This design was run with a modified .lib file in place of the original IHP SG13G2 PDK's. Gate delays, capacitances and power were changed (see the excerpt below), so these are not the results of the original IHP SG13G2. The PDK's .lef, .gds and wire RC files are unchanged.

<file path="config.mk">
export PLATFORM = ihp-sg13g2
export DESIGN_NAME = eq_vote_tracker_flat
export DESIGN_NICKNAME = d
export VERILOG_FILES = /design/src/rtl/eq_vote_tracker_if.sv /design/src/rtl/eq_vote_tracker.sv /design/src/flat_wrapper.sv
export SDC_FILE = /design/constraint.sdc
export NUM_CORES = 1
export LEC_CHECK = 0
export BUFFER_PORTS_ARGS = -buffer_cell sg13g2_buf_1
export CORE_AREA = 18 18 148 125
export DETAILED_ROUTE_END_ITERATION = 10
export DIE_AREA = 0 0 166 143
export LIB_FILES = /design/modified/sg13g2_stdcell_typ_1p20V_25C.lib
export PLACE_DENSITY = 0.68
export SLEW_MARGIN = 20
export SYNTH_ARGS = -nofsm -noshare
export SYNTH_HDL_FRONTEND = slang
export SYNTH_SLANG_ARGS = --single-unit
</file>
<file path="constraint.sdc">
create_clock -name clk -period 4.2 [get_ports clk]
set_clock_uncertainty 0.15 [all_clocks]
set_input_delay 0.84 -clock clk [delete_from_list [all_inputs] [get_ports clk]]
set_output_delay 0.84 -clock clk [all_outputs]
set_load 0.01 [all_outputs]
</file>
<file path="src/rtl/eq_vote_tracker_if.sv">
// Handshake and result bundle between the equality stage consumer and its
// neighbours: upstream valid/ready with the 25-bit equality vector, and
// downstream valid/ready with the per-sample statistics.
interface eq_vote_tracker_if #(
  parameter int STREAK_W = 8
);
  logic                in_valid;
  logic                in_ready;
  logic [24:0]         eq_vec;
  logic                out_valid;
  logic                out_ready;
  logic [4:0]          match_count;
  logic [2:0]          row0_agree;
  logic                consistent;
  logic                unanimous;
  logic [STREAK_W-1:0] streak;
  logic                alarm;

  // Producer/consumer side: drives the vector and accepts the statistics.
  modport master (
    output in_valid, eq_vec, out_ready,
    input  in_ready, out_valid, match_count, row0_agree,
           consistent, unanimous, streak, alarm
  );

  // Tracker side.
  modport slave (
    input  in_valid, eq_vec, out_ready,
    output in_ready, out_valid, match_count, row0_agree,
           consistent, unanimous, streak, alarm
  );
endinterface

</file>
<file path="src/rtl/eq_vote_tracker.sv">
// Two-stage valid/ready tracker for the 5x5 pairwise-equality vector.
// Stage 1 captures the raw vector; stage 2 holds the registered statistics
// (popcounts, consistency, unanimity) plus a saturating streak of
// consecutive unanimous samples and a threshold alarm.
// Vector bit mapping: eq_vec[24-(5*i+j)] = (x_i == x_j), i,j in 0..4.
module eq_vote_tracker #(
  parameter int STREAK_W = 8,
  parameter int THRESH   = 4
) (
  input logic             clk,
  input logic             resetn,
  input logic             clear,
  eq_vote_tracker_if.slave bus
);

  // Diagonal positions (x_i == x_i) are bits 24, 18, 12, 6 and 0.
  localparam logic [24:0]         DIAG_MASK  = 25'b10000_01000_00100_00010_00001;
  localparam logic [STREAK_W-1:0] STREAK_MAX = {STREAK_W{1'b1}};
  localparam logic [STREAK_W-1:0] THRESH_V   = STREAK_W'(THRESH);

  logic                adv;
  logic                s1_valid;
  logic [24:0]         s1_vec;
  logic [24:0]         s1_vec_t;
  logic [4:0]          mc_next;
  logic [2:0]          row0_next;
  logic                cons_next;
  logic                unan_next;
  logic [STREAK_W-1:0] streak_next;
  logic                alarm_next;

  logic                out_valid_q;
  logic [4:0]          match_count_q;
  logic [2:0]          row0_q;
  logic                cons_q;
  logic                unan_q;
  logic [STREAK_W-1:0] streak_q;
  logic                alarm_q;

  // The whole pipe moves whenever the output slot is empty or being drained,
  // so in_ready depends only on registered state and out_ready.
  assign adv          = !out_valid_q || bus.out_ready;
  assign bus.in_ready = adv;

  assign bus.out_valid   = out_valid_q;
  assign bus.match_count = match_count_q;
  assign bus.row0_agree  = row0_q;
  assign bus.consistent  = cons_q;
  assign bus.unanimous   = unan_q;
  assign bus.streak      = streak_q;
  assign bus.alarm       = alarm_q;

  // Transpose the 5x5 equality matrix so symmetry becomes a plain compare.
  always_comb begin
    s1_vec_t = '0;
    for (int i = 0; i < 5; i++) begin
      for (int j = 0; j < 5; j++) begin
        s1_vec_t[24-(5*j+i)] = s1_vec[24-(5*i+j)];
      end
    end
  end

  // Statistics and next streak/alarm for the sample sitting in stage 1.
  always_comb begin
    mc_next   = '0;
    row0_next = '0;
    for (int k = 0; k < 25; k++) begin
      mc_next = mc_next + {4'b0000, s1_vec[k]};
    end
    for (int k = 20; k < 25; k++) begin
      row0_next = row0_next + {2'b00, s1_vec[k]};
    end
    cons_next = ((s1_vec & DIAG_MASK) == DIAG_MASK) && (s1_vec == s1_vec_t);
    unan_next = cons_next && (&s1_vec[24:20]);
    if (!unan_next) begin
      streak_next = '0;
    end else if (streak_q == STREAK_MAX) begin
      streak_next = STREAK_MAX;
    end else begin
      streak_next = streak_q + 1'b1;
    end
    alarm_next = (streak_next >= THRESH_V);
  end

  // Stage 1: capture the incoming vector; clear drops whatever is presented.
  always_ff @(posedge clk or negedge resetn) begin
    if (!resetn) begin
      s1_valid <= 1'b0;
      s1_vec   <= '0;
    end else if (clear) begin
      s1_valid <= 1'b0;
    end else if (adv) begin
      s1_valid <= bus.in_valid && adv;
      s1_vec   <= bus.eq_vec;
    end
  end

  // Stage 2: registered outputs; bubbles advance without touching the streak.
  always_ff @(posedge clk or negedge resetn) begin
    if (!resetn) begin
      out_valid_q   <= 1'b0;
      match_count_q <= '0;
      row0_q        <= '0;
      cons_q        <= 1'b0;
      unan_q        <= 1'b0;
      streak_q      <= '0;
      alarm_q       <= 1'b0;
    end else if (clear) begin
      out_valid_q <= 1'b0;
      streak_q    <= '0;
      alarm_q     <= 1'b0;
    end else if (adv) begin
      out_valid_q <= s1_valid;
      if (s1_valid) begin
        match_count_q <= mc_next;
        row0_q        <= row0_next;
        cons_q        <= cons_next;
        unan_q        <= unan_next;
        streak_q      <= streak_next;
        alarm_q       <= alarm_next;
      end
    end
  end

endmodule

</file>
<file path="src/flat_wrapper.sv">
// flat-port wrapper written by rule: the top's interface ports become plain ports
module eq_vote_tracker_flat 
#(
  parameter int STREAK_W = 8,
  parameter int THRESH   = 4
)
  (clk, resetn, clear, bus_in_valid, bus_eq_vec, bus_out_ready, bus_in_ready, bus_out_valid, bus_match_count, bus_row0_agree, bus_consistent, bus_unanimous, bus_streak, bus_alarm);
  eq_vote_tracker_if #(.STREAK_W(STREAK_W)) bus_i ();
  input logic clk;
  input logic resetn;
  input logic clear;
  input wire logic [$bits(bus_i.in_valid)-1:0] bus_in_valid;
  input wire logic [$bits(bus_i.eq_vec)-1:0] bus_eq_vec;
  input wire logic [$bits(bus_i.out_ready)-1:0] bus_out_ready;
  output wire logic [$bits(bus_i.in_ready)-1:0] bus_in_ready;
  output wire logic [$bits(bus_i.out_valid)-1:0] bus_out_valid;
  output wire logic [$bits(bus_i.match_count)-1:0] bus_match_count;
  output wire logic [$bits(bus_i.row0_agree)-1:0] bus_row0_agree;
  output wire logic [$bits(bus_i.consistent)-1:0] bus_consistent;
  output wire logic [$bits(bus_i.unanimous)-1:0] bus_unanimous;
  output wire logic [$bits(bus_i.streak)-1:0] bus_streak;
  output wire logic [$bits(bus_i.alarm)-1:0] bus_alarm;
  assign bus_i.in_valid = bus_in_valid;
  assign bus_i.eq_vec = bus_eq_vec;
  assign bus_i.out_ready = bus_out_ready;
  assign bus_in_ready = bus_i.in_ready;
  assign bus_out_valid = bus_i.out_valid;
  assign bus_match_count = bus_i.match_count;
  assign bus_row0_agree = bus_i.row0_agree;
  assign bus_consistent = bus_i.consistent;
  assign bus_unanimous = bus_i.unanimous;
  assign bus_streak = bus_i.streak;
  assign bus_alarm = bus_i.alarm;
  eq_vote_tracker #(.STREAK_W(STREAK_W), .THRESH(THRESH)) u_core (.clk(clk), .resetn(resetn), .clear(clear), .bus(bus_i));
endmodule
</file>
<file path="ihp-sg13g2_excerpts/config.mk">
# Excerpt of ihp-sg13g2/config.mk
# A value set with ?= is a default, which the design's own settings replace.
export DONT_USE_CELLS += \
sg13g2_lgcp_1 \
sg13g2_sighold \
sg13g2_slgcp_1 \
sg13g2_dfrbp_2
export CORE_MARGIN ?= 17.5
export PLACE_DENSITY ?= 0.65
export MIN_ROUTING_LAYER    ?= Metal2
export MAX_ROUTING_LAYER    ?= Metal5
</file>
<file path="ihp-sg13g2_excerpts/tech.lef">
# Excerpt of ihp-sg13g2/lef/sg13g2_tech.lef
LAYER Metal2
  TYPE ROUTING ;
  DIRECTION VERTICAL ;
  PITCH 0.48 ;
  WIDTH 0.20 ;
END Metal2
LAYER Metal3
  TYPE ROUTING ;
  DIRECTION HORIZONTAL ;
  PITCH 0.42 ;
  WIDTH 0.20 ;
END Metal3
LAYER Metal4
  TYPE ROUTING ;
  DIRECTION VERTICAL ;
  PITCH 0.48 ;
  WIDTH 0.20 ;
END Metal4
LAYER Metal5
  TYPE ROUTING ;
  DIRECTION HORIZONTAL ;
  PITCH 0.42 ;
  WIDTH 0.20 ;
END Metal5
# Excerpt of ihp-sg13g2/lef/sg13g2_stdcell.lef
SITE CoreSite
  CLASS CORE ;
  SIZE 0.48 BY 3.78 ;
END CoreSite
</file>
<file path="ihp-sg13g2_excerpts/setRC.tcl">
# Excerpt of ihp-sg13g2/setRC.tcl
# kohm/um and pF/um, for estimates until the routed wires are extracted.
set_layer_rc -layer Metal2 -resistance 2.53519E-03 -capacitance 1.69121E-04
set_layer_rc -layer Metal3 -resistance 1.54329E-03 -capacitance 1.82832E-04
set_layer_rc -layer Metal4 -resistance 6.31424E-04 -capacitance 1.66454E-04
set_layer_rc -layer Metal5 -resistance 6.84051E-04 -capacitance 8.57431E-05
set_wire_rc -signal -resistance 2.07259E-03 -capacitance 1.73072E-04
set_wire_rc -clock -resistance 2.48603E-03 -capacitance 1.44812E-04
</file>
<file path="ihp-sg13g2_excerpts/modified/cells.lib">
/* modified .lib (not the original values) */
/* An excerpt, not the whole library; the values are the modified ones that the flow read. Cells:
   for some kinds of gate, the type with the most total area after synthesis of run 1. It also
   covers part of the worst setup path after layout of run 1. Some of that path's arcs have their
   delay table, with only the index points near the path's slews and loads. Where several tables fit
   an arc's edges, the slowest sets its delay; tables that set no delay on this path are left out.
   Further tables are examples, with their first few index points only. Other cells, attributes and
   tables are omitted. */
/* /design/modified/sg13g2_stdcell_typ_1p20V_25C.lib (modified) */
library (sg13g2_stdcell_typ_1p20V_25C) {
  delay_model : table_lookup;
  capacitive_load_unit (1,pf);
  leakage_power_unit : "1pW";
  time_unit : "1ns";
  voltage_unit : "1V";
  nom_voltage : 1.2;
  power_lut_template (POWER_7x7ds1) {
    variable_1 : input_transition_time;
    variable_2 : total_output_net_capacitance;
  }
  lu_table_template (TIMING_DELAY_7x7ds1) {
    variable_1 : input_net_transition;
    variable_2 : total_output_net_capacitance;
  }
  power_lut_template (passive_POWER_7x1ds1) {
    variable_1 : input_transition_time;
  }
  cell (sg13g2_a21oi_1) {
    area : 9.072;
    cell_leakage_power : 175.15;
    pin (Y) {
      direction : "output";
      function : "!((A1*A2)+B1)";
    }
    pin (A1) {
      direction : "input";
      capacitance : 0.00262211;
    }
    pin (A2) {
      direction : "input";
      capacitance : 0.00265306;
    }
    pin (B1) {
      direction : "input";
      capacitance : 0.00250411;
    }
  }
  cell (sg13g2_a221oi_1) {
    area : 14.5152;
    pin (Y) {
      direction : "output";
      function : "!((A1*A2)+(B1*B2)+C1)";
      timing () {
        related_pin : "B2";
        timing_sense : negative_unate;
        timing_type : combinational;
        when : "(A1 * !A2 * B1 * !C1)";
        cell_fall (TIMING_DELAY_7x7ds1) {
          index_1 ("0.174, 0.3294");
          index_2 ("0.001, 0.0234");
          values ( \
            "0.148629, 0.317794", \
            "0.191474, 0.397725" \
          );
        }
      }
    }
    pin (A1) {
      direction : "input";
      capacitance : 0.0025809;
    }
    pin (A2) {
      direction : "input";
      capacitance : 0.00261215;
    }
    pin (B1) {
      direction : "input";
      capacitance : 0.00254434;
    }
    pin (B2) {
      direction : "input";
      capacitance : 0.00262791;
    }
    pin (C1) {
      direction : "input";
      capacitance : 0.00248463;
    }
  }
  cell (sg13g2_and2_1) {
    area : 9.072;
    cell_leakage_power : 217.424;
    pin (X) {
      direction : "output";
      function : "(A*B)";
      timing () {
        related_pin : "B";
        timing_sense : positive_unate;
        timing_type : combinational;
        cell_fall (TIMING_DELAY_7x7ds1) {
          index_1 ("0.174, 0.3294");
          index_2 ("0.001, 0.0234, 0.039");
          values ( \
            "0.17525, 0.260798, 0.312008", \
            "0.223607, 0.314199, 0.365403" \
          );
        }
      }
    }
    pin (A) {
      direction : "input";
      capacitance : 0.00277139;
    }
    pin (B) {
      direction : "input";
      capacitance : 0.00276437;
    }
  }
  cell (sg13g2_buf_1) {
    area : 7.2576;
    cell_leakage_power : 159.96;
    pin (X) {
      direction : "output";
      function : "A";
      timing () {
        related_pin : "A";
        timing_sense : positive_unate;
        timing_type : combinational;
        cell_rise (TIMING_DELAY_7x7ds1) {
          index_1 ("0.0186, 0.0966, 0.174");
          index_2 ("0.001, 0.0234");
          values ( \
            "0.053677, 0.12454", \
            "0.0896122, 0.161166", \
            "0.112091, 0.184441" \
          );
        }
      }
    }
    pin (A) {
      direction : "input";
      capacitance : 0.00205968;
    }
  }
  cell (sg13g2_dfrbpq_1) {
    area : 48.9888;
    cell_leakage_power : 893.403;
    pin (Q) {
      direction : "output";
      function : "IQ";
      timing () {
        related_pin : "CLK";
        timing_sense : non_unate;
        timing_type : rising_edge;
        cell_rise (TIMING_DELAY_7x7ds1) {
          index_1 ("0.0186, 0.0966, 0.174");
          index_2 ("0.0234, 0.039, 0.0648");
          values ( \
            "0.270298, 0.323144, 0.410825", \
            "0.316836, 0.369823, 0.457068", \
            "0.348005, 0.400979, 0.48821" \
          );
        }
      }
    }
    pin (CLK) {
      direction : "input";
      capacitance : 0.0026312;
      internal_power () {
        rise_power (passive_POWER_7x1ds1) {
          index_1 ("0.0186, 0.0966");
          values ( \
            "0.0130352, 0.0125794" \
          );
        }
      }
    }
    pin (D) {
      direction : "input";
      capacitance : 0.00134864;
    }
    pin (RESET_B) {
      direction : "input";
      capacitance : 0.00483233;
    }
    ff (IQ,IQN) {
      clear : "RESET_B'";
      clocked_on : "CLK";
      next_state : "D";
    }
  }
  cell (sg13g2_inv_1) {
    area : 5.4432;
    cell_leakage_power : 136.717;
    pin (Y) {
      direction : "output";
      function : "!(A)";
      timing () {
        related_pin : "A";
        timing_sense : negative_unate;
        timing_type : combinational;
        cell_rise (TIMING_DELAY_7x7ds1) {
          index_1 ("0.0186, 0.0966");
          index_2 ("0.001, 0.0234");
          values ( \
            "0.0252946, 0.104423", \
            "0.0489951, 0.156676" \
          );
        }
      }
    }
    pin (A) {
      direction : "input";
      capacitance : 0.0031542;
    }
  }
  cell (sg13g2_mux2_1) {
    area : 18.144;
    cell_leakage_power : 280.826;
    pin (X) {
      direction : "output";
      function : "(!S*A0)+(S*A1)";
      timing () {
        related_pin : "A0";
        timing_sense : positive_unate;
        timing_type : combinational;
        cell_rise (TIMING_DELAY_7x7ds1) {
          index_1 ("0.0186, 0.0966, 0.174");
          index_2 ("0.001, 0.0234, 0.039");
          values ( \
            "0.101091, 0.191455, 0.248255", \
            "0.146533, 0.237323, 0.294246", \
            "0.177456, 0.269389, 0.326495" \
          );
        }
      }
      internal_power () {
        related_pin : "S";
        rise_power (POWER_7x7ds1) {
          index_1 ("0.0186, 0.0966");
          index_2 ("0.001, 0.0234, 0.039");
          values ( \
            "0.00989368, 0.0103085, 0.0103385", \
            "0.00979412, 0.0101879, 0.0102516" \
          );
        }
      }
    }
    pin (A0) {
      direction : "input";
      capacitance : 0.00286397;
    }
    pin (A1) {
      direction : "input";
      capacitance : 0.00297115;
    }
    pin (S) {
      direction : "input";
      capacitance : 0.00520182;
    }
  }
  cell (sg13g2_nand2_1) {
    area : 7.2576;
    cell_leakage_power : 158.429;
    pin (Y) {
      direction : "output";
      function : "!(A*B)";
    }
    pin (A) {
      direction : "input";
      capacitance : 0.00331882;
    }
    pin (B) {
      direction : "input";
      capacitance : 0.00342484;
    }
  }
  cell (sg13g2_nand4_1) {
    area : 10.8864;
    pin (Y) {
      direction : "output";
      function : "!(A*B*C*D)";
      timing () {
        related_pin : "B";
        timing_sense : negative_unate;
        timing_type : combinational;
        cell_rise (TIMING_DELAY_7x7ds1) {
          index_1 ("0.0186, 0.0966, 0.174");
          index_2 ("0.001, 0.0234, 0.039");
          values ( \
            "0.0574879, 0.174168, 0.253874", \
            "0.110192, 0.254236, 0.335921", \
            "0.139515, 0.319196, 0.409255" \
          );
        }
      }
    }
    pin (A) {
      direction : "input";
      capacitance : 0.00330168;
    }
    pin (B) {
      direction : "input";
      capacitance : 0.00346189;
    }
    pin (C) {
      direction : "input";
      capacitance : 0.00348343;
    }
    pin (D) {
      direction : "input";
      capacitance : 0.00344924;
    }
  }
  cell (sg13g2_nor2_1) {
    area : 7.2576;
    cell_leakage_power : 101.996;
    pin (Y) {
      direction : "output";
      function : "!(A+B)";
    }
    pin (A) {
      direction : "input";
      capacitance : 0.00340556;
    }
    pin (B) {
      direction : "input";
      capacitance : 0.00326935;
    }
  }
  cell (sg13g2_nor3_2) {
    area : 16.3296;
    pin (Y) {
      direction : "output";
      function : "!(A+B+C)";
      timing () {
        related_pin : "C";
        timing_sense : negative_unate;
        timing_type : combinational;
        cell_rise (TIMING_DELAY_7x7ds1) {
          index_1 ("0.174, 0.3294");
          index_2 ("0.001, 0.0468");
          values ( \
            "0.141607, 0.529727", \
            "0.174726, 0.630046" \
          );
        }
      }
    }
    pin (A) {
      direction : "input";
      capacitance : 0.00645085;
    }
    pin (B) {
      direction : "input";
      capacitance : 0.00644202;
    }
    pin (C) {
      direction : "input";
      capacitance : 0.00624047;
    }
  }
  cell (sg13g2_o21ai_1) {
    area : 9.072;
    cell_leakage_power : 132.972;
    pin (Y) {
      direction : "output";
      function : "!((A1+A2)*B1)";
      timing () {
        related_pin : "A1";
        timing_sense : negative_unate;
        timing_type : combinational;
        cell_rise (TIMING_DELAY_7x7ds1) {
          index_1 ("0.0186, 0.0966, 0.174");
          index_2 ("0.001, 0.0234, 0.039");
          values ( \
            "0.0755309, 0.252699, 0.374012", \
            "0.107744, 0.289316, 0.410949", \
            "0.128689, 0.320654, 0.442733" \
          );
        }
      }
    }
    pin (A1) {
      direction : "input";
      capacitance : 0.00340527;
    }
    pin (A2) {
      direction : "input";
      capacitance : 0.00337401;
    }
    pin (B1) {
      direction : "input";
      capacitance : 0.00324173;
    }
  }
  cell (sg13g2_or2_1) {
    area : 9.072;
    cell_leakage_power : 230.939;
    pin (X) {
      direction : "output";
      function : "(A+B)";
      timing () {
        related_pin : "A";
        timing_sense : positive_unate;
        timing_type : combinational;
        cell_rise (TIMING_DELAY_7x7ds1) {
          index_1 ("0.0186, 0.0966, 0.174");
          index_2 ("0.001, 0.0234");
          values ( \
            "0.0856774, 0.185958", \
            "0.142166, 0.243243", \
            "0.178595, 0.280993" \
          );
        }
      }
    }
    pin (A) {
      direction : "input";
      capacitance : 0.00224656;
    }
    pin (B) {
      direction : "input";
      capacitance : 0.00209038;
    }
  }
  cell (sg13g2_xnor2_1) {
    area : 14.5152;
    cell_leakage_power : 257.092;
    pin (Y) {
      direction : "output";
      function : "!(A^B)";
      timing () {
        related_pin : "A";
        timing_sense : positive_unate;
        timing_type : combinational;
        when : "B";
        cell_rise (TIMING_DELAY_7x7ds1) {
          index_1 ("0.174, 0.3294, 0.6408");
          index_2 ("0.001, 0.0234, 0.039");
          values ( \
            "0.141369, 0.220552, 0.269865", \
            "0.175985, 0.257671, 0.307009", \
            "0.223817, 0.313483, 0.362597" \
          );
        }
      }
      internal_power () {
        related_pin : "B";
        rise_power (POWER_7x7ds1) {
          index_1 ("0.0186, 0.0966, 0.174");
          index_2 ("0.001, 0.0234");
          values ( \
            "0.00962514, 0.00958514", \
            "0.00921714, 0.0094079", \
            "0.00922389, 0.00942476" \
          );
        }
      }
    }
    pin (A) {
      direction : "input";
      capacitance : 0.00652128;
    }
    pin (B) {
      direction : "input";
      capacitance : 0.00590244;
    }
  }
}
</file>
Results with the modified .lib:
Cells and area after synthesis of run 1, for the excerpt's cell types
- cells by type (cell type ; number ; area (um2)):
    dfrbpq_1 ; 46 ; 2253.5
    mux2_1 ; 28 ; 508.0
    xnor2_1 ; 31 ; 450.0
    o21ai_1 ; 38 ; 344.7
    a21oi_1 ; 28 ; 254.0
    nand2_1 ; 35 ; 254.0
    nor2_1 ; 25 ; 181.4
    buf_1 ; 18 ; 130.6
    and2_1 ; 14 ; 127.0
    nand4_1 ; 9 ; 98.0
    inv_1 ; 14 ; 76.2
    or2_1 ; 6 ; 54.4
    nor3_2 ; 2 ; 32.7
    a221oi_1 ; 2 ; 29.0
    types not in the excerpt (20) ; 88 ; 1157.5
    all cells ; 384 ; 5951.1

Cell delays on the worst setup path of the routed design of run 1
With extracted wires. A load is pins plus wire; the timer also models wire resistance, so a delay can differ from the table's value at that load.
- path kind: flip-flop to flip-flop
- clock arrival at the launching flip-flop: 0.2489 ns
- arcs (cell type ; timing arc ; edge in and out ; input wire delay (ns) ; input transition (ns) ; output load (pF) ; cell delay (ns)):
    dfrbpq_1 ; CLK->Q ; rise->rise ; 0.0000 ; 0.0473 ; 0.0327 ; 0.3187
    nand4_1 ; C->Y ; rise->fall ; 0.0006 ; 0.1685 ; 0.0206 ; 0.5298
    nand3_1 ; A->Y ; fall->rise ; 0.0000 ; 0.4811 ; 0.0158 ; 0.3658
    xnor2_1 ; A->Y ; rise->rise ; 0.0002 ; 0.3081 ; 0.0066 ; 0.1918
    xnor2_1 ; B->Y ; rise->rise ; 0.0001 ; 0.1292 ; 0.0181 ; 0.2207
    xnor2_1 ; B->Y ; rise->rise ; 0.0003 ; 0.2161 ; 0.0079 ; 0.1710
    xnor2_1 ; B->Y ; rise->rise ; 0.0001 ; 0.1356 ; 0.0196 ; 0.2355
    a221oi_1 ; B2->Y ; rise->fall ; 0.0002 ; 0.2211 ; 0.0068 ; 0.2085
    nor3_2 ; C->Y ; fall->rise ; 0.0000 ; 0.1902 ; 0.0381 ; 0.4648
    nand4_1 ; D->Y ; rise->fall ; 0.0004 ; 0.4722 ; 0.0048 ; 0.3778
    and2_1 ; B->X ; fall->fall ; 0.0000 ; 0.3048 ; 0.0040 ; 0.2281
    nand4_1 ; B->Y ; fall->rise ; 0.0000 ; 0.0471 ; 0.0018 ; 0.0813
- arrival time: 3.6446 ns
- required time: 4.1197 ns
- slack: 0.4751 ns

Results with the modified .lib:
==> results of run 1 <==
stage by stage:
stage	util	total power, mW	worst slack [ns]
after floorplan	-	1.61	0.999
after global placement	0.444	1.67	0.753
after detailed placement	0.444	1.70	0.538
after CTS	0.454	1.90	0.480
after global routing	0.454	2.01	0.150
final	0.454	1.90	0.475
critical path, stage by stage, from the launching register on:
cell and delay [ns]:
dfrbpq_1 0.32, nand4_1 0.53, nand3_1 0.37, xnor2_1 0.19, xnor2_1 0.22, xnor2_1 0.17
xnor2_1 0.24, a221oi_1 0.21, nor3_2 0.46, nand4_1 0.38, and2_1 0.23, nand4_1 0.08
worst paths after layout:
| path | start | end | slack, ns | cells after the start |
|---|---|---|---|---|
| min in group asynchronous | resetn | u_core.bus.streak[3] | 0.81 | 1 |
| max in group asynchronous | resetn | u_core.s1_vec[8] | 2.34 | 4 |
| worst max register to register | u_core.s1_vec[2] | u_core.bus.match_count[3] | 0.48 | 11 |
| worst max-delay path | u_core.s1_vec[2] | u_core.bus.match_count[3] | 0.48 | 11 |
| worst min-delay path | u_core.bus.match_count[1] | u_core.bus.match_count[1] | 0.23 | 2 |
| worst min register to register | u_core.bus.match_count[1] | u_core.bus.match_count[1] | 0.23 | 2 |
Yosys cell counts:
library cell	number	area [um^2]
or2_2	1	10.9
nand3_1	4	36.3
mux2_1	28	508
xnor2_1	31	450
a221oi_1	2	29.0
or3_1	1	12.7
nor2_1	25	181
nand2_1	35	254
buf_8	5	118
a21oi_1	28	254
a21o_1	7	88.9
buf_4	1	14.5
nor4_1	8	87.1
nand2b_2	1	14.5
buf_1	18	131
buf_2	4	36.3
mux2_2	1	20.0
nand4_1	9	98.0
nor3_1	10	90.7
nor4_2	1	21.8
xor2_1	20	290
dfrbpq_1	46	2250
nor3_2	2	32.7
nand2b_1	10	90.7
nand2_2	1	10.9
o21ai_1	38	345
and2_1	14	127
inv_1	14	76.2
buf_16	2	90.7
a21oi_2	3	43.5
nor2_2	1	10.9
nor2b_1	4	36.3
a22oi_1	3	32.5
or2_1	6	54.4
power by group through the flow:
stage,clock (mW),combinational (mW),sequential [mW]
final,0.203,0.877,0.820
after detailed placement,0,0.869,0.831
after floorplan,0,0.790,0.815
after global placement,0,0.845,0.829
after CTS,0.207,0.875,0.821
after global routing,0.224,0.960,0.827
flip-flops by register name, summed over array words and instances, names as in the netlist:
name and flops:
u_core.bus.streak 8, u_core.bus.unanimous 1, u_core.bus.match_count 5, u_core.bus.out_valid 1, u_core.bus.alarm 1, u_core.bus.consistent 1, u_core.bus.row0_agree 3, u_core.s1_valid 1
u_core.s1_vec 25
placed cells by master, fill, tap and decap left out:
master	count
or3_1	1
a21oi_1	28
mux2_2	1
nor2b_1	4
xnor2_1	31
nor3_2	2
a21oi_2	3
a21o_1	7
nor2_2	1
and2_1	14
a221oi_1	2
nand4_1	9
o21ai_1	38
xor2_1	20
nand2_1	35
nor4_2	1
or2_2	1
buf_1	73
nor3_1	10
nand2b_2	1
dfrbpq_1	46
or2_1	6
nand2_2	1
mux2_1	28
inv_1	16
nor4_1	8
buf_4	9
nand3_1	4
a22oi_1	3
nor2_1	25
nand2b_1	10
metal layers:
layer | global-route usage | up-vias | routed length [um]
Metal1 | - | 1440 | -
Metal2 | 0.159 | 1169 | 5440
Metal3 | 0.0963 | 60 | 4650
Metal4 | 0.00121 | 0 | 236
Metal5 | 0 | - | 0
final cells by class:
class / instances / area, um^2 / area share
clock inverters: 2 / 10.9 / 0.00175
flip-flops and latches: 46 / 2250 / 0.362
clock buffers: 9 / 131 / 0.0210
multi-input cells: 294 / 3230 / 0.518
repair buffers: 73 / 530 / 0.0850
inverters: 14 / 76.2 / 0.0122
cells by family (layout without fill, tap and decap cells):
family,after synthesis,in the layout
mux,29,29
buf+inv,44,98
compound gates,81,81
simple gates,133,133
xor+xnor,51,51
flops,46,46
==> results.ini, run 1 <==
[power_and_ir_drop]
p_leak_nw=582
seq_power_share=0.432
clkPwrFrac=0.107
p_per_area_nw_per_um2=305
power_switching_mw=0.603
vdd_ir_drop_max_uv=4490
p_sw_frac=0.317
internal_power_mw=1.30
comb_power_share=0.462

[place]
routabilityCongestion=0.496
io_buffers=50
placed_area_um2=6090
dp_cells=427
dp_hpwl_mm=8.24

[detailed_routing]
wl_mm=10.3
drc=0
routed_via_density=6.09
drt_iter0_drc=172
drt_first_pass_iters=4
ant_nets=0
num_vias=2669
wl_per_cell_um=23.6

[sta]
tns_ns=0
finalSetupViolCount=0
hold_violations=0
drv_fanout=0
fmax_mhz=268
holdWs_ns=0.233
rsz0062_at_grt=no
min_period_ns=3.72
slew_headroom=0.784
period_share=0.887
worstMarginPinSlew_ns=0.543
slew_viol_final=0

[clocking]
clock_latency_ns=0.26
cts_tree=built
cts_hold_buf=0
clockRootBuffer=buf_4
htreeDepth=3
cts_buffer_depth=2
cts.clk_slew.worst_paths_ns=0.05
cts_resized=0
numCtsBuffers=9
post-cts-setup-buffer-count=0
cts_sinks=46

[finish]
area_growth_syn_to_layout_pct=4.73
fin_nets=468
fillers=855
post-route-cell-area_um2=6230
drive_gt1_frac=0.0457
final_cells=438
antenna_cells=0

[critical_path]
cp_max_fo=7
cp.required_ns=4.12
critPathKind=reg2reg
startpoint_type=flop
arrival_ns=3.64
worst_setup_path_end_kind=flop

[grt]
grt_pass1_vias=2766
antenna_found_initial=0
grt_pass1_wl_mm=16.9
grt.total_usage=0.0618
overflow=0
grt_max_degree=9

[logic_synthesis]
yosys.area_share.simple=0.197
synthMuxAreaShare=0.0887
avgSynthCellArea_um2=15.5
synthesis.instances=384
ys_ff_latch=46
syn_area_um2=5950
synthXorXnorAreaFrac=0.124
ys_seq_area_frac=0.379
postSynthNetCount=414
synth_comb_area_leader=simple AND/OR/NAND/NOR gates
synth-compound-area-share=0.133
synth.distinct_cells=34
yosysWarningCount=1

[die]
boundaryPins=51
core_area_um2=13700
die_area_um2=23700
start_util=0.434
nWellTaps=0
die_y_um=143
die_width_um=166
placementRows=28

[hold_path]
hold_path_class=reg2reg

[run]
cap_violations=0

[run_status]
status=finished clean

No activity file was read; power rests on OpenSTA's default activity.
==> run 2: changes to the inputs <==
--- a/config.mk
+++ b/config.mk
@@ -6,11 +6,11 @@
 export NUM_CORES = 1
 export LEC_CHECK = 0
 export BUFFER_PORTS_ARGS = -buffer_cell sg13g2_buf_1
-export CORE_AREA = 18 18 148 125
+export CORE_AREA = 18 18 132 112
 export DETAILED_ROUTE_END_ITERATION = 10
-export DIE_AREA = 0 0 166 143
+export DIE_AREA = 0 0 150 130
 export LIB_FILES = /design/modified/sg13g2_stdcell_typ_1p20V_25C.lib
-export PLACE_DENSITY = 0.68
+export PLACE_DENSITY = 0.84
 export SLEW_MARGIN = 20
 export SYNTH_ARGS = -nofsm -noshare
 export SYNTH_HDL_FRONTEND = slang
Results with the modified .lib:
==> run 2 against run 1 <==
Effect of this change: die area is 18% lower; sequential power hardly changed; via count is 1.5% higher; non-clock buffer count is 1 lower; flip-flop and latch count stayed put; final cell count is 0.23% lower; global-route usage is 1.2 points higher; clock-buffer cell count stayed put; total power is 0.27% lower; largest cell class unchanged; largest power group unchanged; highest routed layer unchanged.
==> results.ini, run 2 (synthesis gave the netlist of run 1 again) <==
[clocking]
cts_resized=0  ; unchanged
htreeDepth=3  ; unchanged
clock_latency_ns=0.25  ; about the same
cts_hold_buf=0  ; unchanged
cts_tree=built
clockRootBuffer=buf_4
cts.clk_slew.worst_paths_ns=0.05  ; about the same
post-cts-setup-buffer-count=0  ; unchanged
cts_sinks=46  ; unchanged
cts_buffer_depth=2  ; unchanged
numCtsBuffers=9  ; unchanged

[finish]
final_cells=437  ; -0.23%
most-common-layout-cells=buf_1 (72), dfrbpq_1 (46), o21ai_1 (38)
antenna_cells=0  ; unchanged
top_register=u_core.s1_vec
drive_gt1_frac=0.0458  ; +0.000104
area_growth_syn_to_layout_pct=4.60
final_common_cell=buf_1
fin_nets=467  ; -0.21%
largest_reg_flops=25  ; unchanged

[die]
die_width_um=150  ; -9.6%
start_util=0.577  ; +0.143
die_area_um2=19500  ; -18%
nWellTaps=0  ; unchanged
placementRows=24  ; -14%
core_area_um2=10300  ; -25%
die_y_um=130  ; -9.1%
boundaryPins=51  ; unchanged

[power_and_ir_drop]
p_per_area_nw_per_um2=304  ; -0.15%
vdd_ir_drop_max_uv=12200  ; +170%
p_leak_nw=353  ; -39%

[run]
cap_violations=0  ; unchanged

[sta]
period_share=0.880  ; -0.00735
drv_fanout=0  ; unchanged
tns_ns=0  ; unchanged
min_period_ns=3.69  ; -0.0309 ns
fin_ws_ns=0.506  ; +0.0309 ns
worstMarginPinSlew_ns=0.534  ; -0.00844 ns
fmax_mhz=271  ; +0.84%
slew_headroom=0.787  ; +0.00337
rsz0062_at_grt=no
hold_violations=0  ; unchanged
finalSetupViolCount=0  ; unchanged
slew_viol_final=0  ; unchanged

[grt]
grt_max_degree=9  ; unchanged
grt_pass1_wl_mm=16.7  ; -1.0%
grt.total_usage=0.0738  ; +0.0120
overflow=0  ; unchanged
grt_pass1_vias=2699  ; -2.4%
antenna_found_initial=0  ; unchanged

[place]
post-place-ws_ns=0.568  ; +0.0299 ns
dp_cells=426  ; -0.23%
routabilityCongestion=0.499  ; +0.54%
dp_hpwl_mm=8.28  ; +0.44%
io_buffers=50  ; unchanged

[detailed_routing]
wl_mm=10.2  ; -1.6%
drt_first_pass_iters=4  ; unchanged
drt_iter0_drc=256  ; +49%
drc=0  ; unchanged
wl_per_cell_um=23.3  ; -1.4%
ant_nets=0  ; unchanged
num_vias=2708  ; +1.5%
routed_via_density=6.20  ; +1.7%

[critical_path]
cp.required_ns=4.11  ; about the same
critPathKind=reg2reg
worst_setup_path_end_kind=flop
arrival_ns=3.60  ; -0.04 ns
cp_max_fo=6  ; -1
startpoint_type=flop

[hold_path]
hold_path_class=reg2reg

[run_status]
status=finished clean

## run 2: final cells by class
type                       count  area (um^2)
multi-input combinational    294         3230
sequential                    46         2250
timing repair buffer          72          523
fill                         552         4100
inverter                      14         76.2
clock buffer                   9          131
clock inverter                 2         10.9
## run 2: critical path, stage by stage (launching register included)
cell	delay, ns
dfrbpq_1	0.32
nand4_1	0.53
nand3_1	0.36
xnor2_1	0.19
xnor2_1	0.21
a21oi_1	0.28
nor3_1	0.31
a21oi_2	0.14
xor2_1	0.31
nor4_1	0.25
nor3_2	0.21
nand4_1	0.23
## run 2: path summary, 6_finish.rpt
| kind | start | to | slack, ns | depth (start not counted) |
|---|---|---|---|---|
| min in group asynchronous | resetn | u_core.bus.streak[3] | 0.80 | 1 |
| max in group asynchronous | resetn | u_core.s1_vec[4] | 2.51 | 3 |
| worst max-delay path | u_core.s1_vec[2] | u_core.bus.match_count[3] | 0.51 | 11 |
| worst min-delay path | u_core.bus.match_count[1] | u_core.bus.match_count[1] | 0.23 | 2 |
| worst min register to register | u_core.bus.match_count[1] | u_core.bus.match_count[1] | 0.23 | 2 |
| worst max register to register | u_core.s1_vec[2] | u_core.bus.match_count[3] | 0.51 | 11 |
## run 2: power breakdown
| group | total, mW | switching, mW | internal, mW |
|---|---|---|---|
| combinational | 0.877 | 0.469 | 0.408 |
| sequential | 0.820 | 0.0371 | 0.783 |
| clock | 0.198 | 0.0922 | 0.105 |
| total | 1.90 | 0.598 | 1.30 |
## run 2: metrics by stage
stage                     hold slack [ns]   util  cell area (um^2)  power [mW]
after floorplan                     0.239      -              5950        1.61
after global placement              0.213  0.589              6080        1.66
after detailed placement            0.218  0.589              6080        1.70
after CTS                           0.234  0.603              6230        1.90
after global routing                0.271  0.603              6230        2.01
final                               0.226  0.603              6230        1.90
## run 2: per-layer routing
| layer | GRT usage | routed length [um] | share of wire | up-vias |
|---|---|---|---|---|
| Metal5 | 0 | 0 | 0 | - |
| Metal4 | 0 | 311 | 0.031 | 0 |
| Metal2 | 0.190 | 5470 | 0.54 | 1215 |
| Metal3 | 0.112 | 4380 | 0.43 | 55 |
| Metal1 | - | - | - | 1438 |
==> run 3: changes to the inputs <==
--- a/config.mk
+++ b/config.mk
@@ -5,7 +5,7 @@
 export SDC_FILE = /design/constraint.sdc
 export NUM_CORES = 1
 export LEC_CHECK = 0
-export BUFFER_PORTS_ARGS = -buffer_cell sg13g2_buf_1
+export BUFFER_PORTS_ARGS = -buffer_cell sg13g2_buf_2
 export CORE_AREA = 18 18 132 112
 export DETAILED_ROUTE_END_ITERATION = 10
 export DIE_AREA = 0 0 150 130
Results with the modified .lib:
==> run 3 against run 2 <==
Effect of this change: critical path depth is the same; flip-flop and latch count stayed put; first-iteration DRC count down 19%; largest cell class unchanged; register-to-register slack is essentially flat; routed wire length up 1.6%; sequential power barely moved.
==> results.ini, run 3 (synthesis gave the netlist of run 1 again) <==
[run_status]
status=finished clean

[finish]
fillers=561  ; +1.6%
final_common_cell=buf_2
antenna_cells=0  ; unchanged
fin_util=0.612  ; +0.00879
fin_nets=467  ; unchanged
area_growth_syn_to_layout_pct=6.13
drive_gt1_frac=0.160  ; +0.114
top_register=u_core.s1_vec
largest_reg_flops=25  ; unchanged
most-common-layout-cells=buf_2 (50), dfrbpq_1 (46), o21ai_1 (38)

[die]
die_area_um2=19500  ; unchanged
die_width_um=150  ; unchanged
placementRows=24  ; unchanged
nWellTaps=0  ; unchanged
die_y_um=130  ; unchanged
core_area_um2=10300  ; unchanged
start_util=0.577  ; unchanged
boundaryPins=51  ; unchanged

[power_and_ir_drop]
power_switching_mw=0.603  ; +0.85%
vdd_ir_drop_max_uv=4720  ; -61%
p_sw_frac=0.316  ; about the same
internal_power_mw=1.31  ; +0.88%
power_mw=1.91  ; +0.87%
seq_power_share=0.430  ; -0.003
clkPwrFrac=0.104  ; about the same
p_per_area_nw_per_um2=303  ; -0.58%
p_leak_nw=347  ; -1.6%
comb_power_share=0.466  ; +0.003

[detailed_routing]
wl_metal3_mm=4.49  ; +2.5%
wl_per_cell_um=23.6  ; +1.6%
ant_nets=0  ; unchanged
drt_first_pass_iters=4  ; unchanged
drc=0  ; unchanged
wl_mm=10.3  ; +1.6%
routed_via_density=6.22  ; +0.37%
num_vias=2718  ; +0.37%
dr_wl_metal4_um=372  ; +20%
wl_metal2_mm=5.44  ; -0.48%
drt_iter0_drc=208  ; -19%

[clocking]
numCtsBuffers=9  ; unchanged
cts_tree=built
htreeDepth=3  ; unchanged
clock_latency_ns=0.25  ; about the same
cts_sinks=46  ; unchanged
cts.clk_slew.worst_paths_ns=0.05  ; about the same
cts_resized=0  ; unchanged
clockRootBuffer=buf_4
post-cts-setup-buffer-count=0  ; unchanged
cts_buffer_depth=2  ; unchanged
cts_hold_buf=0  ; unchanged

[critical_path]
crit_family=simple AND/OR/NAND/NOR gates
path_cells=nand4_1 > nand3_1 > xnor2_1 > xnor2_1 > xnor2_1 > xnor2_1 > a221oi_1 > nor3_2 > nand4_1 > and2_1 > nand4_1
arrival_ns=3.59  ; about the same
cp.required_ns=4.11  ; about the same
cpPeakStageDelay_ns=0.51  ; -0.02 ns
critPathMostFrequentCell=xnor2_1
critPathKind=reg2reg
reg2reg_depth=11  ; unchanged
crit_slowest_cell=nand4_1
startpoint_type=flop
crit_cells=11  ; unchanged
cp_max_fo=7  ; +1
cp_num_buf_inv=0  ; unchanged
worst_setup_path_end_kind=flop

[place]
io_buffers=50  ; unchanged
routabilityCongestion=0.501  ; +0.54%
dp_hpwl_mm=8.36  ; +1.0%

[hold_path]
hold_path_class=reg2reg
min_path_cells=2  ; unchanged

[grt]
grt.total_usage=0.0725  ; -0.00128
grt_pass1_vias=2641  ; -2.1%
overflow=0  ; unchanged
antenna_found_initial=0  ; unchanged
grt_pass1_wl_mm=16.3  ; -2.4%
grt_max_degree=9  ; unchanged

[sta]
rsz0062_at_grt=no
worstMarginPinSlew_ns=0.545  ; +0.0109 ns
tns_ns=0  ; unchanged
period_share=0.878  ; -0.00142
fmax_mhz=271  ; +0.16%
slew_viol_final=0  ; unchanged
drv_fanout=0  ; unchanged
min_period_ns=3.69  ; -0.00595 ns
holdWs_ns=0.233  ; +0.00753 ns
hold_violations=0  ; unchanged
slew_headroom=0.783  ; -0.00436
finalSetupViolCount=0  ; unchanged

[run]
cap_violations=0  ; unchanged

## run 3: cell types whose count changed in the layout (fill, tap and decap cells not counted)
cell,delta
buf_1,-50
buf_2,+50
## run 3: worst register-to-register path, stage by stage, from the launching register on
cell and delay, ns:
dfrbpq_1 0.32, nand4_1 0.51, nand3_1 0.36, xnor2_1 0.19, xnor2_1 0.23, xnor2_1 0.17, xnor2_1 0.23, a221oi_1 0.21
nor3_2 0.46, nand4_1 0.36, and2_1 0.22, nand4_1 0.08
## run 3: final timing paths
path | to | from | slack (ns)
max in group asynchronous | u_core.s1_vec[18] | resetn | 2.38
setup reg to reg | u_core.bus.match_count[3] | u_core.s1_vec[4] | 0.51
hold reg to reg | u_core.bus.match_count[0] | u_core.bus.match_count[0] | 0.23
hold / removal | u_core.bus.match_count[0] | u_core.bus.match_count[0] | 0.23
min in group asynchronous | u_core.s1_vec[21] | resetn | 0.71
setup / recovery | u_core.bus.match_count[3] | u_core.s1_vec[4] | 0.51
## run 3: layer usage
layer / part of all wire / vias to the layer above / GRT usage
Metal2: 0.53 / 1213 / 0.183
Metal5: 0.0016 / - / 0
Metal3: 0.44 / 67 / 0.114
Metal4: 0.036 / 2 / 0
Metal1: - / 1436 / -
## run 3: through the flow
step,cell area [um^2],worst slack (ns),cells
global placement,6170,0.777,426
CTS,6320,0.573,437
floorplan,5950,0.999,384
finish,6320,0.512,437
detailed placement,6170,0.588,426
global route,6320,0.153,437
## run 3: area by class of cell
cell class                 instances  area, um^2  share of cell area
multi-input combinational        294        3230               0.512
sequential                        46        2250               0.357
timing repair buffer              72         613              0.0971
clock buffer                       9         131              0.0207
inverter                          14        76.2              0.0121
clock inverter                     2        10.9             0.00172
## run 3: power by group through the flow
stage          clock network, mW  logic, mW  registers [mW]
2_1_floorplan                  0      0.790           0.815
3_3_place_gp                   0      0.850           0.829
3_5_place_dp                   0      0.881           0.831
4_1_cts                    0.206      0.883           0.822
5_1_grt                    0.222      0.964           0.827
6_report                   0.199      0.891           0.822
